[src/rtl/rssb_pkg.sv]
// rssb_pkg: shared types and constants for the RSSB multi-cycle core.
// The state enum, the halt-word generator and the retired-counter width live
// here so the core and any checker agree on them.
package rssb_pkg;

    // Core FSM states: an instruction walks FETCH -> DECODE -> EXEC.
    typedef enum logic [1:0] {
        ST_IDLE   = 2'd0,
        ST_FETCH  = 2'd1,
        ST_DECODE = 2'd2,
        ST_EXEC   = 2'd3
    } rssb_state_e;

    // Width of the retired-instruction counter (saturating).
    localparam int RETIRED_W = 16;

    // Widest data word the halt-word helper supports.
    localparam int HALT_MAX_W = 64;

    // All-ones word of the given width, zero-extended to HALT_MAX_W bits.
    // Callers truncate the result to their own data width.
    function automatic logic [HALT_MAX_W-1:0] halt_word(input int unsigned width);
        return ~({HALT_MAX_W{1'b1}} << width);
    endfunction

endpackage

[src/rtl/rssb_mem.sv]
// rssb_mem: single-port RAM, WIDTH x DEPTH, synchronous read with one cycle
// of latency and one write port. Contents are not reset.
module rssb_mem #(
    parameter int WIDTH = 8,
    parameter int DEPTH = 16,
    localparam int AW   = $clog2(DEPTH)
) (
    input  logic             i_clk,
    input  logic             i_we,
    input  logic [AW-1:0]    i_addr,
    input  logic [WIDTH-1:0] i_wdata,
    output logic [WIDTH-1:0] o_rdata
);

    logic [WIDTH-1:0] r_mem [DEPTH];

    // Write on strobe; always register the word at the current address.
    // The core never needs a read and a write in the same cycle.
    always_ff @(posedge i_clk) begin
        if (i_we) begin
            r_mem[i_addr] <= i_wdata;
        end
        o_rdata <= r_mem[i_addr];
    end

endmodule

[src/rtl/rssb_multicycle.sv]
// rssb_multicycle: parametrised multi-cycle RSSB (reverse-subtract,
// skip-if-borrow) core with on-chip memory, host load port, start/done
// handshake, halt detection and a saturating retired-instruction counter.
//
// Handshake: start is accepted on a rising edge only while busy=0; busy is
// high from that edge until the edge on which the halt word is decoded, and
// done is high for exactly the following cycle. load_en writes only while idle.
//
// Build option RSSB_OUT_EN: when defined, address DEPTH-1 acts as an output
// port for EXEC writes (out_valid/out_data); when undefined it is plain memory
// and out_valid/out_data stay 0.
module rssb_multicycle
    import rssb_pkg::*;
#(
    parameter int WIDTH      = 8,
    parameter int DEPTH      = 16,
    parameter int START_ADDR = 0,
    localparam int AW        = $clog2(DEPTH)
) (
    input  logic                 clk,
    input  logic                 rst,
    input  logic                 start,
    input  logic                 load_en,
    input  logic [AW-1:0]        load_addr,
    input  logic [WIDTH-1:0]     load_data,
    output logic                 busy,
    output logic                 done,
    output logic [AW-1:0]        pc_out,
    output logic [WIDTH-1:0]     acc_out,
    output logic [RETIRED_W-1:0] retired,
    output logic                 out_valid,
    output logic [WIDTH-1:0]     out_data,
    output logic [1:0]           dbg_state
);

    localparam logic [WIDTH-1:0] HALT = WIDTH'(halt_word(WIDTH));

    rssb_state_e          r_state;
    logic [AW-1:0]        r_pc;
    logic [AW-1:0]        r_op1;
    logic [WIDTH-1:0]     r_acc;
    logic [RETIRED_W-1:0] r_retired;
    logic                 r_done;

    logic                 w_mem_we;
    logic [AW-1:0]        w_mem_addr;
    logic [WIDTH-1:0]     w_mem_wdata;
    logic [WIDTH-1:0]     w_rdata;
    logic [WIDTH-1:0]     w_r;
    logic [AW-1:0]        w_pc_next;
    logic                 w_exec_we;

    rssb_mem #(
        .WIDTH (WIDTH),
        .DEPTH (DEPTH)
    ) u_mem (
        .i_clk   (clk),
        .i_we    (w_mem_we),
        .i_addr  (w_mem_addr),
        .i_wdata (w_mem_wdata),
        .o_rdata (w_rdata)
    );

    // Reverse subtract: memory operand minus accumulator, wrapping.
    assign w_r = w_rdata - r_acc;

    // A negative result skips the next instruction; PC wraps modulo DEPTH.
    assign w_pc_next = w_r[WIDTH-1] ? (r_pc + AW'(2)) : (r_pc + AW'(1));

`ifdef RSSB_OUT_EN
    logic             r_out_valid;
    logic [WIDTH-1:0] r_out_data;

    // Results aimed at the top address go to the output port, not memory.
    assign w_exec_we = (r_op1 != AW'(DEPTH - 1));

    // Output port strobe: one cycle after an EXEC that targets the port.
    always_ff @(posedge clk or posedge rst) begin
        if (rst) begin
            r_out_valid <= 1'b0;
            r_out_data  <= '0;
        end else begin
            r_out_valid <= 1'b0;
            if (r_state == ST_EXEC && !w_exec_we) begin
                r_out_valid <= 1'b1;
                r_out_data  <= w_r;
            end
        end
    end

    assign out_valid = r_out_valid;
    assign out_data  = r_out_data;
`else
    assign w_exec_we = 1'b1;
    assign out_valid = 1'b0;
    assign out_data  = '0;
`endif

    // Memory port mux: host loads while idle, core fetch/operand/writeback otherwise.
    always_comb begin
        w_mem_we    = 1'b0;
        w_mem_addr  = load_addr;
        w_mem_wdata = load_data;
        case (r_state)
            ST_IDLE:   w_mem_we = load_en;
            ST_FETCH:  w_mem_addr = r_pc;
            ST_DECODE: w_mem_addr = w_rdata[AW-1:0];
            ST_EXEC: begin
                w_mem_addr  = r_op1;
                w_mem_wdata = w_r;
                w_mem_we    = w_exec_we;
            end
            default: ;
        endcase
    end

    // Core FSM and architectural state.
    always_ff @(posedge clk or posedge rst) begin
        if (rst) begin
            r_state   <= ST_IDLE;
            r_pc      <= '0;
            r_op1     <= '0;
            r_acc     <= '0;
            r_retired <= '0;
            r_done    <= 1'b0;
        end else begin
            r_done <= 1'b0;
            case (r_state)
                ST_IDLE: begin
                    if (start) begin
                        r_state   <= ST_FETCH;
                        r_pc      <= AW'(START_ADDR);
                        r_acc     <= '0;
                        r_retired <= '0;
                    end
                end
                ST_FETCH: begin
                    r_state <= ST_DECODE;
                end
                ST_DECODE: begin
                    if (w_rdata == HALT) begin
                        r_state <= ST_IDLE;
                        r_done  <= 1'b1;
                    end else begin
                        r_op1   <= w_rdata[AW-1:0];
                        r_state <= ST_EXEC;
                    end
                end
                ST_EXEC: begin
                    r_acc <= w_r;
                    r_pc  <= w_pc_next;
                    if (r_retired != {RETIRED_W{1'b1}}) begin
                        r_retired <= r_retired + 1'b1;
                    end
                    r_state <= ST_FETCH;
                end
                default: r_state <= ST_IDLE;
            endcase
        end
    end

    assign busy      = (r_state != ST_IDLE);
    assign done      = r_done;
    assign pc_out    = r_pc;
    assign acc_out   = r_acc;
    assign retired   = r_retired;
    assign dbg_state = r_state;

endmodule

[config.mk]
export PLATFORM = ihp-sg13g2
export DESIGN_NAME = rssb_multicycle
export DESIGN_NICKNAME = d
export VERILOG_FILES = /design/src/rtl/rssb_pkg.sv /design/src/rtl/rssb_mem.sv /design/src/rtl/rssb_multicycle.sv
export SDC_FILE = /design/constraint.sdc
export NUM_CORES = 1
export LEC_CHECK = 0
export BUFFER_PORTS_ARGS = -buffer_cell sg13g2_buf_2
export CORE_MARGIN = 20
export CORE_UTILIZATION = 60
export CTS_CLUSTER_DIAMETER = 60
export DETAILED_ROUTE_END_ITERATION = 8
export PLACE_DENSITY = 0.87
export SLEW_MARGIN = 20
export SYNTH_ARGS = -nofsm -noshare
export SYNTH_HDL_FRONTEND = slang
export SYNTH_HIERARCHICAL = 1
export SYNTH_SLANG_ARGS = --single-unit
[constraint.sdc]
create_clock -name clk -period 2.5 [get_ports clk]
set_input_delay 0.25 -clock clk [delete_from_list [all_inputs] [get_ports clk]]
set_output_delay 0.25 -clock clk [all_outputs]
set_load 0.05 [all_outputs]
[ihp-sg13g2_excerpts/config.mk]
# From ihp-sg13g2/config.mk (excerpt)
# A value set with ?= is a default, which the design's own settings replace.
export DONT_USE_CELLS += \
sg13g2_lgcp_1 \
sg13g2_sighold \
sg13g2_slgcp_1 \
sg13g2_dfrbp_2
export MIN_ROUTING_LAYER    ?= Metal2
export MAX_ROUTING_LAYER    ?= Metal5
[ihp-sg13g2_excerpts/tech.lef]
# From ihp-sg13g2/lef/sg13g2_tech.lef (excerpt)
LAYER Metal2
  TYPE ROUTING ;
  DIRECTION VERTICAL ;
  PITCH 0.48 ;
  WIDTH 0.20 ;
END Metal2
LAYER Metal3
  TYPE ROUTING ;
  DIRECTION HORIZONTAL ;
  PITCH 0.42 ;
  WIDTH 0.20 ;
END Metal3
LAYER Metal4
  TYPE ROUTING ;
  DIRECTION VERTICAL ;
  PITCH 0.48 ;
  WIDTH 0.20 ;
END Metal4
LAYER Metal5
  TYPE ROUTING ;
  DIRECTION HORIZONTAL ;
  PITCH 0.42 ;
  WIDTH 0.20 ;
END Metal5
# From ihp-sg13g2/lef/sg13g2_stdcell.lef (excerpt)
SITE CoreSite
  CLASS CORE ;
  SIZE 0.48 BY 3.78 ;
END CoreSite
[ihp-sg13g2_excerpts/setRC.tcl]
# From ihp-sg13g2/setRC.tcl (excerpt)
# kohm/um and pF/um, for estimates until the routed wires are extracted.
set_layer_rc -layer Metal2 -resistance 2.53519E-03 -capacitance 1.69121E-04
set_layer_rc -layer Metal3 -resistance 1.54329E-03 -capacitance 1.82832E-04
set_layer_rc -layer Metal4 -resistance 6.31424E-04 -capacitance 1.66454E-04
set_layer_rc -layer Metal5 -resistance 6.84051E-04 -capacitance 8.57431E-05
set_wire_rc -signal -resistance 2.07259E-03 -capacitance 1.73072E-04
set_wire_rc -clock -resistance 2.48603E-03 -capacitance 1.44812E-04
[ihp-sg13g2_excerpts/cells.lib]
/* An excerpt, not the whole library; the values are those that the flow read. It holds, for a
   selection of cell families, the type with the most instances after synthesis. It also covers part
   of the worst setup path after layout. Delay tables are given for some arcs of that path, cut to
   the rows and columns near its slews and loads. Other cells, attributes and tables are omitted. */
/* ihp-sg13g2/lib/sg13g2_stdcell_typ_1p20V_25C.lib */
library (sg13g2_stdcell_typ_1p20V_25C) {
  delay_model : table_lookup;
  capacitive_load_unit (1,pf);
  leakage_power_unit : "1pW";
  time_unit : "1ns";
  voltage_unit : "1V";
  nom_temperature : 25;
  nom_voltage : 1.2;
  operating_conditions (sg13g2_stdcell_typ_1p20V_25C) {
    process : 1;
    temperature : 25;
    voltage : 1.2;
  }
  lu_table_template (TIMING_DELAY_7x7ds1) {
    variable_1 : input_net_transition;
    variable_2 : total_output_net_capacitance;
  }
  cell (sg13g2_and3_1) {
    area : 12.7008;
    pin (X) {
      direction : "output";
      function : "(A*B*C)";
      max_capacitance : 0.3;
      timing () {
        related_pin : "B";
        timing_sense : positive_unate;
        timing_type : combinational;
        cell_fall (TIMING_DELAY_7x7ds1) {
          index_1 ("0.0186, 0.0966");
          index_2 ("0.001, 0.0234, 0.039");
          values ( \
            "0.0656577, 0.1233, 0.158554", \
            "0.102498, 0.161188, 0.196473" \
          );
        }
      }
    }
    pin (A) {
      direction : "input";
      capacitance : 0.00253572;
    }
    pin (B) {
      direction : "input";
      capacitance : 0.00251441;
    }
    pin (C) {
      direction : "input";
      capacitance : 0.00252248;
    }
  }
  cell (sg13g2_buf_1) {
    area : 7.2576;
    cell_leakage_power : 110.317;
    pin (X) {
      direction : "output";
      function : "A";
      max_capacitance : 0.3;
      timing () {
        related_pin : "A";
        timing_sense : positive_unate;
        timing_type : combinational;
        cell_fall (TIMING_DELAY_7x7ds1) {
          index_1 ("0.174, 0.3294");
          index_2 ("0.0234, 0.039");
          values ( \
            "0.163464, 0.198522", \
            "0.194589, 0.229552" \
          );
        }
      }
    }
    pin (A) {
      direction : "input";
      capacitance : 0.00226339;
    }
  }
  cell (sg13g2_dfrbpq_1) {
    area : 48.9888;
    cell_leakage_power : 510.516;
    pin (Q) {
      direction : "output";
      function : "IQ";
      max_capacitance : 0.3;
      timing () {
        related_pin : "CLK";
        timing_sense : non_unate;
        timing_type : rising_edge;
        cell_rise (TIMING_DELAY_7x7ds1) {
          index_1 ("0.0186, 0.0966");
          index_2 ("0.039, 0.0648, 0.108");
          values ( \
            "0.264872, 0.336742, 0.456284", \
            "0.303134, 0.374646, 0.494267" \
          );
        }
      }
    }
    pin (CLK) {
      direction : "input";
      capacitance : 0.00276968;
    }
    pin (D) {
      direction : "input";
      capacitance : 0.00141962;
    }
    pin (RESET_B) {
      direction : "input";
      capacitance : 0.00508666;
    }
    ff (IQ,IQN) {
      clear : "RESET_B'";
      clocked_on : "CLK";
      next_state : "D";
    }
  }
  cell (sg13g2_mux2_1) {
    area : 18.144;
    cell_leakage_power : 246.339;
    pin (X) {
      direction : "output";
      function : "(!S*A0)+(S*A1)";
      max_capacitance : 0.3;
      timing () {
        related_pin : "A1";
        timing_sense : positive_unate;
        timing_type : combinational;
        cell_fall (TIMING_DELAY_7x7ds1) {
          index_1 ("0.0966, 0.174");
          index_2 ("0.001, 0.0234");
          values ( \
            "0.128675, 0.204437", \
            "0.152699, 0.230586" \
          );
        }
      }
    }
    pin (A0) {
      direction : "input";
      capacitance : 0.00278055;
    }
    pin (A1) {
      direction : "input";
      capacitance : 0.00288461;
    }
    pin (S) {
      direction : "input";
      capacitance : 0.00505031;
    }
  }
  cell (sg13g2_nand3_1) {
    area : 9.072;
    pin (Y) {
      direction : "output";
      function : "!(A*B*C)";
      max_capacitance : 0.3;
      timing () {
        related_pin : "B";
        timing_sense : negative_unate;
        timing_type : combinational;
        cell_fall (TIMING_DELAY_7x7ds1) {
          index_1 ("0.0186, 0.0966, 0.174, 0.3294, 0.6408");
          index_2 ("0.001, 0.0234, 0.039");
          values ( \
            "0.0533148, 0.188643, 0.281644", \
            "0.0793009, 0.223065, 0.316535", \
            "0.0964369, 0.254611, 0.349713", \
            "0.119542, 0.308527, 0.411013", \
            "0.151558, 0.395689, 0.514605" \
          );
        }
      }
    }
    pin (A) {
      direction : "input";
      capacitance : 0.00287977;
    }
    pin (B) {
      direction : "input";
      capacitance : 0.00300949;
    }
    pin (C) {
      direction : "input";
      capacitance : 0.00297917;
    }
  }
  cell (sg13g2_nor2_1) {
    area : 7.2576;
    cell_leakage_power : 82.9235;
    pin (Y) {
      direction : "output";
      function : "!(A+B)";
      max_capacitance : 0.3;
    }
    pin (A) {
      direction : "input";
      capacitance : 0.00304068;
    }
    pin (B) {
      direction : "input";
      capacitance : 0.00291906;
    }
  }
  cell (sg13g2_o21ai_1) {
    area : 9.072;
    pin (Y) {
      direction : "output";
      function : "!((A1+A2)*B1)";
      max_capacitance : 0.3;
      timing () {
        related_pin : "A2";
        timing_sense : negative_unate;
        timing_type : combinational;
        cell_rise (TIMING_DELAY_7x7ds1) {
          index_1 ("0.0186, 0.0966");
          index_2 ("0.0234, 0.039, 0.0648");
          values ( \
            "0.216364, 0.323736, 0.501108", \
            "0.251992, 0.359716, 0.537206" \
          );
        }
      }
    }
    pin (A1) {
      direction : "input";
      capacitance : 0.00337155;
    }
    pin (A2) {
      direction : "input";
      capacitance : 0.0033406;
    }
    pin (B1) {
      direction : "input";
      capacitance : 0.00320963;
    }
  }
  cell (sg13g2_xnor2_1) {
    area : 14.5152;
    pin (Y) {
      direction : "output";
      function : "!(A^B)";
      max_capacitance : 0.3;
      timing () {
        related_pin : "B";
        timing_sense : non_unate;
        timing_type : combinational;
        cell_rise (TIMING_DELAY_7x7ds1) {
          index_1 ("0.0966, 0.174");
          index_2 ("0.001, 0.0234");
          values ( \
            "0.0754391, 0.216223", \
            "0.0931871, 0.250497" \
          );
        }
      }
    }
    pin (A) {
      direction : "input";
      capacitance : 0.00562179;
    }
    pin (B) {
      direction : "input";
      capacitance : 0.00508831;
    }
  }
}
; Word-level counts from Yosys, hierarchy flattened
; Memory sizes are Yosys's and may differ from the RTL's. A register that Yosys moved wholly into a read port is not among the register bits.
; Index checks and enable logic that the tools add are counted.
; Widths: inputs -> output; s select.
[word_totals]
regBits = 35
ramBits = 128
output_inout_bits = 41
wordCells = 43
n_memories = 1
[classes]
add_sub_neg = 4
n_eq_ne = 7
muxes = 18
bitwise = 1
reduce_logical = 6
[mem_list]
columns = name, depth, width, read_ports, rd_ports_with_merged_regs, write_ports, line_no
row1 = u_mem.r_mem, 16, 8, 1, 1, 1, rssb_mem.sv:15  ; logic [WIDTH-1:0] r_mem [DEPTH];
[ops]
columns = operator, count
row1 = $mux 16, 2
row2 = $pmux 16 s2, 1
row3 = $add 16x1->16 const B, 1
row4 = $mux 8, 2
row5 = $ne 16x16->1 const B, 1
row6 = $pmux 8 s2, 1
row7 = $pmux 4 s3, 1
row8 = $eq 8x8->1 const B, 1
row9 = $mux 4, 2
row10 = $pmux 2 s4, 1
row11 = $pmux 4 s2, 1
row12 = $sub 8x8->8, 1
row13 = $add 4x1->4 const B, 1
row14 = $add 4x2->4 const B, 1
row15 = $eq 2x2->1 const B, 2
row16 = $mux 1, 4
row17 = $mux 2, 2
row18 = $ne 2x2->1 const B, 2
row19 = $reduce_and 2->1, 2
row20 = $reduce_bool 2->1, 2
row21 = $reduce_and 3->1, 1
row22 = $eq 2x1->1 const B, 1
row23 = $logic_not 2->1, 1
row24 = $pmux 1 s2, 1
row25 = $not 1->1, 1

; Longest topological paths before layout
[logic_depth]
word_depth = 4
mapped_depth = 10
depth_no_buf = 8

; By module
; The synthesis kept the hierarchy.
[by_module_without_submodules]
columns = module, n_inst, cells_each, area_per_inst_um2, seq_area_each_um2
row1 = rssb_mem, 1, 393, 11297.7, 6662.5
row2 = rssb_multicycle, 1, 297, 4363.5, 1714.6

; Worst setup path after synthesis
; Ideal clock, no wire load.
[synth_timing]
kind = register to register
start = reg r_acc[4] (netlist: acc_out[4])
end = mem u_mem.r_mem[0][5]
setup_time_ns = 0.119
t_arrival_ns = 1.709
slack_ns = 0.672
path_stages_with_launch = 11
n_path_buf = 2
period_less_slack_ns = 1.828
cell_sequence = dfrbpq_1 -> nor2b_1 -> nor3_1 -> o21ai_1 -> nand3_1 -> xnor2_1 -> or3_1 -> nand3_1 -> buf_1 -> buf_1 -> mux2_1
[synth_between]
elab_chain_len = 2
[synth_lines]
columns = item, line_no
row1 = "start, declared", rssb_multicycle.sv:41  ; logic [WIDTH-1:0] r_acc;
row2 = "start signal, assigned", rssb_multicycle.sv:150  ; r_acc <= w_r;
row3 = $sub 8x8->8, rssb_multicycle.sv:65  ; assign w_r = w_rdata - r_acc;
row4 = $mux 8, rssb_multicycle.sv:104  ; case (r_state)
row5 = net w_mem_wdata[5], rssb_multicycle.sv:47  ; logic [WIDTH-1:0] w_mem_wdata;
row6 = "end, declared", rssb_mem.sv:15
; The timed path passes the listed nets, and every way through them passes these cells.

; Worst setup path after layout
[layout_timing]
start = reg r_acc[2] (netlist: acc_out[2])
end = mem u_mem.r_mem[9][5]
; The elaborated chain is that of the path after synthesis.

; Use of the excerpt's cells after synthesis
[synth_cell_usage]
columns = cell_type, count, total_area_um2
row1 = dfrbpq_1, 171, 8377.1
row2 = mux2_1, 137, 2485.7
row3 = buf_1, 39, 283.0
row4 = nor2_1, 36, 261.3
row5 = o21ai_1, 31, 281.2
row6 = xnor2_1, 16, 232.2
row7 = nand3_1, 14, 127.0
row8 = and3_1, 2, 25.4
row9 = other types (25), 244, 3588.2
row10 = total, 690, 15661.2

; Worst setup path after layout, arc by arc
; With extracted wires. A load is pins plus wire; the timer also models wire resistance, so a delay can differ from the table's value at that load.
[layout_path_start]
kind = register to register
launch_clk_at_ns = 0.3700
[layout_arcs]
columns = cell_type, pins, edge_in_out, input_wire_delay_ns, input_slew_ns, fanout, load_pF, arc_delay_ns, out_arrival_ns
row1 = dfrbpq_1, CLK -> Q, rise -> rise, 0.0000, 0.0257, 8, 0.0487, 0.2952, 0.6652
row2 = nand2b_1, B -> Y, rise -> fall, 0.0003, 0.2018, 3, 0.0107, 0.1344, 0.7999
row3 = and3_1, B -> X, fall -> fall, 0.0001, 0.0926, 1, 0.0036, 0.1075, 0.9075
row4 = o21ai_1, A2 -> Y, fall -> rise, 0.0000, 0.0278, 7, 0.0333, 0.2880, 1.1955
row5 = nand3_1, B -> Y, rise -> fall, 0.0006, 0.3495, 2, 0.0114, 0.2111, 1.4072
row6 = xnor2_1, B -> Y, fall -> rise, 0.0001, 0.1533, 3, 0.0140, 0.1768, 1.5842
row7 = or3_1, C -> X, rise -> rise, 0.0002, 0.1547, 2, 0.0096, 0.1359, 1.7203
row8 = nand3_1, B -> Y, rise -> fall, 0.0000, 0.0516, 6, 0.0359, 0.2775, 1.9978
row9 = buf_1, A -> X, fall -> fall, 0.0006, 0.3092, 8, 0.0358, 0.2181, 2.2165
row10 = mux2_1, A1 -> X, fall -> fall, 0.0001, 0.1185, 1, 0.0038, 0.1450, 2.3616
[layout_path_end]
t_arrival_ns = 2.3617
t_required_ns = 2.7570
slack_ns = 0.3953

==> results.ini <==
[timing]
max_freq_mhz=475.1
fin_skew_ns=0.01792
drv_fanout=1
hold_viol_final=0
setup_viol=0
slew_headroom_pct=77.61
slew_violations=0
rsz0062_at_grt=no
worstMarginPinSlew_ns=0.5614
tns_ns=0
finalCriticalPeriod_ns=2.105
fin_crit_sh_pct=84.19

[power_and_ir_drop]
power.density_mw_per_mm2=690.3
clockPowerShare_pct=22.2
intPower_mw=9.187
comb_power_share_pct=33.3
p_sw_mw=3.522
power_leakage_nw=590.9
p_seq_share_pct=44.4
p_total_mw=12.71
peakVddDrop_mv=11.06
p_sw_share_pct=27.71

[yosys]
synth_xor_area_share_pct=2.039
synth_flop_cell=dfrbpq_1
synth.area.top_cells=dfrbpq_1, mux2_1, mux4_1
synth_comb_area_leader=multiplexers
syn_avg_cell_area_um2=22.70
yosys.area_share.simple_pct=10.01
syn_area_mm2=0.01566
synth.area.mux_share_pct=24.63
yosysSeqAreaShare_pct=53.49
ys_types=33
yosysMostFrequentCell=dfrbpq_1
ys_ff_latch=171
synth_warnings=4
synth_top_area_cell=dfrbpq_1
synth-compound-area-share_pct=4.375
synthTopCellsByCount=dfrbpq_1, mux2_1, buf_1
syn_inst=690
yosysTopAreaCellShare_pct=53.49

[grt]
grt_antenna_before_repair=0
grt_max_degree=17
grt_overflow=0
grt_pass1_wl_um=43820
track_usage_pct=9.589
grt_pass1_vias=6053

[setup_path]
worst_ep_arrival_time_ns=2.36
cp_max_fo=8
cpPeakStageDelay_ns=0.30
cp-start-kind=flip-flop
crit_type=flip-flop to flip-flop
crit_chain=nand2b_1 > and3_1 > o21ai_1 > nand3_1 > xnor2_1 > or3_1 > nand3_1 > buf_1 > mux2_1
cpLargestDelayFamily=simple AND/OR/NAND/NOR gates
crit_top_cell=nand3_1
required_ns=2.76
endpoint_kind=flip-flop
critPathBufInv=1
slowest_stage=dfrbpq_1

[run_status]
status=finished, violations left
violations=max-fanout violations

[floorplan]
die_area_mm2=0.04063
core_area_mm2=0.02560
io-pin-count=57
initial_utilization_pct=61.17
n_tap_cell=0
dieWidth_um=201.6
std_cell_rows=42
die_h_um=201.6

[finish]
multi_input_area_mm2=0.006430
final-seq-area_mm2=0.008377
fin_nets=944
syn2layout_area_growth_pct=17.55
num_antenna_cells=0
utilization_pct=71.90
drive_above_1_share_pct=11.74
num-fill-cells=999

[detailed_routing]
drt_iter0_markers=378
drc=0
post_drt_wl_per_cell_um=31.23
drt-metal2-wl_um=15640
first_pass_iters=4
wl_metal4_um=983
wl_um=29260
dr_wl_metal3_um=12640
via_per_inst=6.350
ant_nets=0
num_vias=5950

[clocking]
cts_setup_buffers=0
cts.sinks=171
cts.reportedPaths.clkPinSlew_ns=0.03
htreeDepth=5
root_buffer=buf_8
cts_buffers=49
clkLatencyLatePin_ns=0.38
cts_hold_buf=0
clock_path_buffers=3
cts_resized=0
cts_tree=done

[placed_design]
io_buffer_count=47
place_hpwl_um=20200
gp_congestion=0.4620

[flow_run]
max_cap_viol_count=0

[hold_path]
hold_class=input port to asynchronous set/reset pin

## kinds of logic (layout without fill, tap and decap cells)
group | after synthesis | count (layout)
AOI/OAI and AO/OA | 69 | 69
buffers and inverters | 83 | 187
DFF | 171 | 171
other | 2 | 145
muxes | 173 | 173
xor gates and xnor gates | 22 | 22
and+or+nand+nor | 170 | 170
## power by group through the flow
stage / Clock, mW / Sequential (mW) / Combinational, mW
floorplan: 0 / 5.65 / 3.28
global placement: 0 / 5.62 / 4.04
detailed placement: 0 / 5.66 / 4.11
CTS: 2.83 / 5.64 / 4.19
global route: 2.96 / 5.72 / 4.50
finish: 2.83 / 5.65 / 4.24
## placed cells by master, fill, tap and decap left out, types with 4 or more instances in the layout
master / n
mux2_1: 137
buf_8: 33
nand2_1: 35
a22oi_1: 19
mux4_1: 36
o21ai_1: 31
nand4_1: 7
a21o_1: 7
buf_16: 16
nand2b_1: 13
xor2_1: 6
xnor2_1: 16
tielo: 9
buf_2: 52
nor2b_1: 14
dfrbpq_1: 171
buf_1: 59
and4_1: 5
tiehi: 136
and2_1: 9
nand3_1: 14
nor3_1: 14
inv_1: 27
a21oi_1: 12
nor4_1: 5
nand3b_1: 4
nor3_2: 4
nor2_1: 36
## metrics by stage
step / std cells / instance area [um2] / hold slack, ns / setup WS, ns
2_1_floorplan: 833 / 16700 / 0.2625 / 0.6716
6_report: 937 / 18410 / 0.2242 / 0.3953
5_1_grt: 937 / 18410 / 0.2096 / 0.3244
3_5_place_dp: 877 / 16850 / 0.2914 / 0.4853
3_3_place_gp: 877 / 16850 / 0.2765 / 0.5279
4_1_cts: 937 / 18410 / 0.2000 / 0.4691
## flip-flops by register name (all words and copies together), names as in the netlist
name	cells
acc_out	8
dbg_state	2
done	1
pc_out	4
r_op1	4
retired	16
u_mem/o_rdata	8
u_mem/r_mem	128
## cell type report
class	instances	area share, %
sequential	171	45.50
multi-input combinational	434	34.93
clock buffer	49	8.170
tie	145	5.716
timing repair buffer	111	4.888
inverter	16	0.4730
clock inverter	11	0.3252
## layer usage
metal   up-vias  track usage, %  part of all wire (%)
Metal5        -               0                     0
Metal4        0          0.3199                   3.4
Metal3      172           14.67                    43
Metal2     2805           24.45                    53
Metal1     2973               -                     -
## worst paths after layout
check | endpoint | slack [ns] | cells past startpoint | start
max in group asynchronous | dbg_state[0]$_DFFE_PP0P_ | 1.72 | 4 | rst
hold reg to reg | retired[9]$_DFFE_PP0P_ | 0.31 | 2 | retired[9]$_DFFE_PP0P_
setup reg to reg | u_mem/r_mem[9][5]$_DFFE_PP_ | 0.40 | 9 | acc_out[2]$_DFFE_PP0P_
setup / recovery | u_mem/r_mem[9][5]$_DFFE_PP_ | 0.40 | 9 | acc_out[2]$_DFFE_PP0P_
hold / removal | retired[2]$_DFFE_PP0P_ | 0.22 | 2 | rst
min in group clk | retired[2]$_DFFE_PP0P_ | 0.23 | 3 | start
## worst reg2reg max path, stage delays in order (launching register included)
cell	delay [ns]
dfrbpq_1	0.30
nand2b_1	0.13
and3_1	0.11
o21ai_1	0.29
nand3_1	0.21
xnor2_1	0.18
or3_1	0.14
nand3_1	0.28
buf_1	0.22
mux2_1	0.15
No activity file was read; power rests on OpenSTA's default activity.
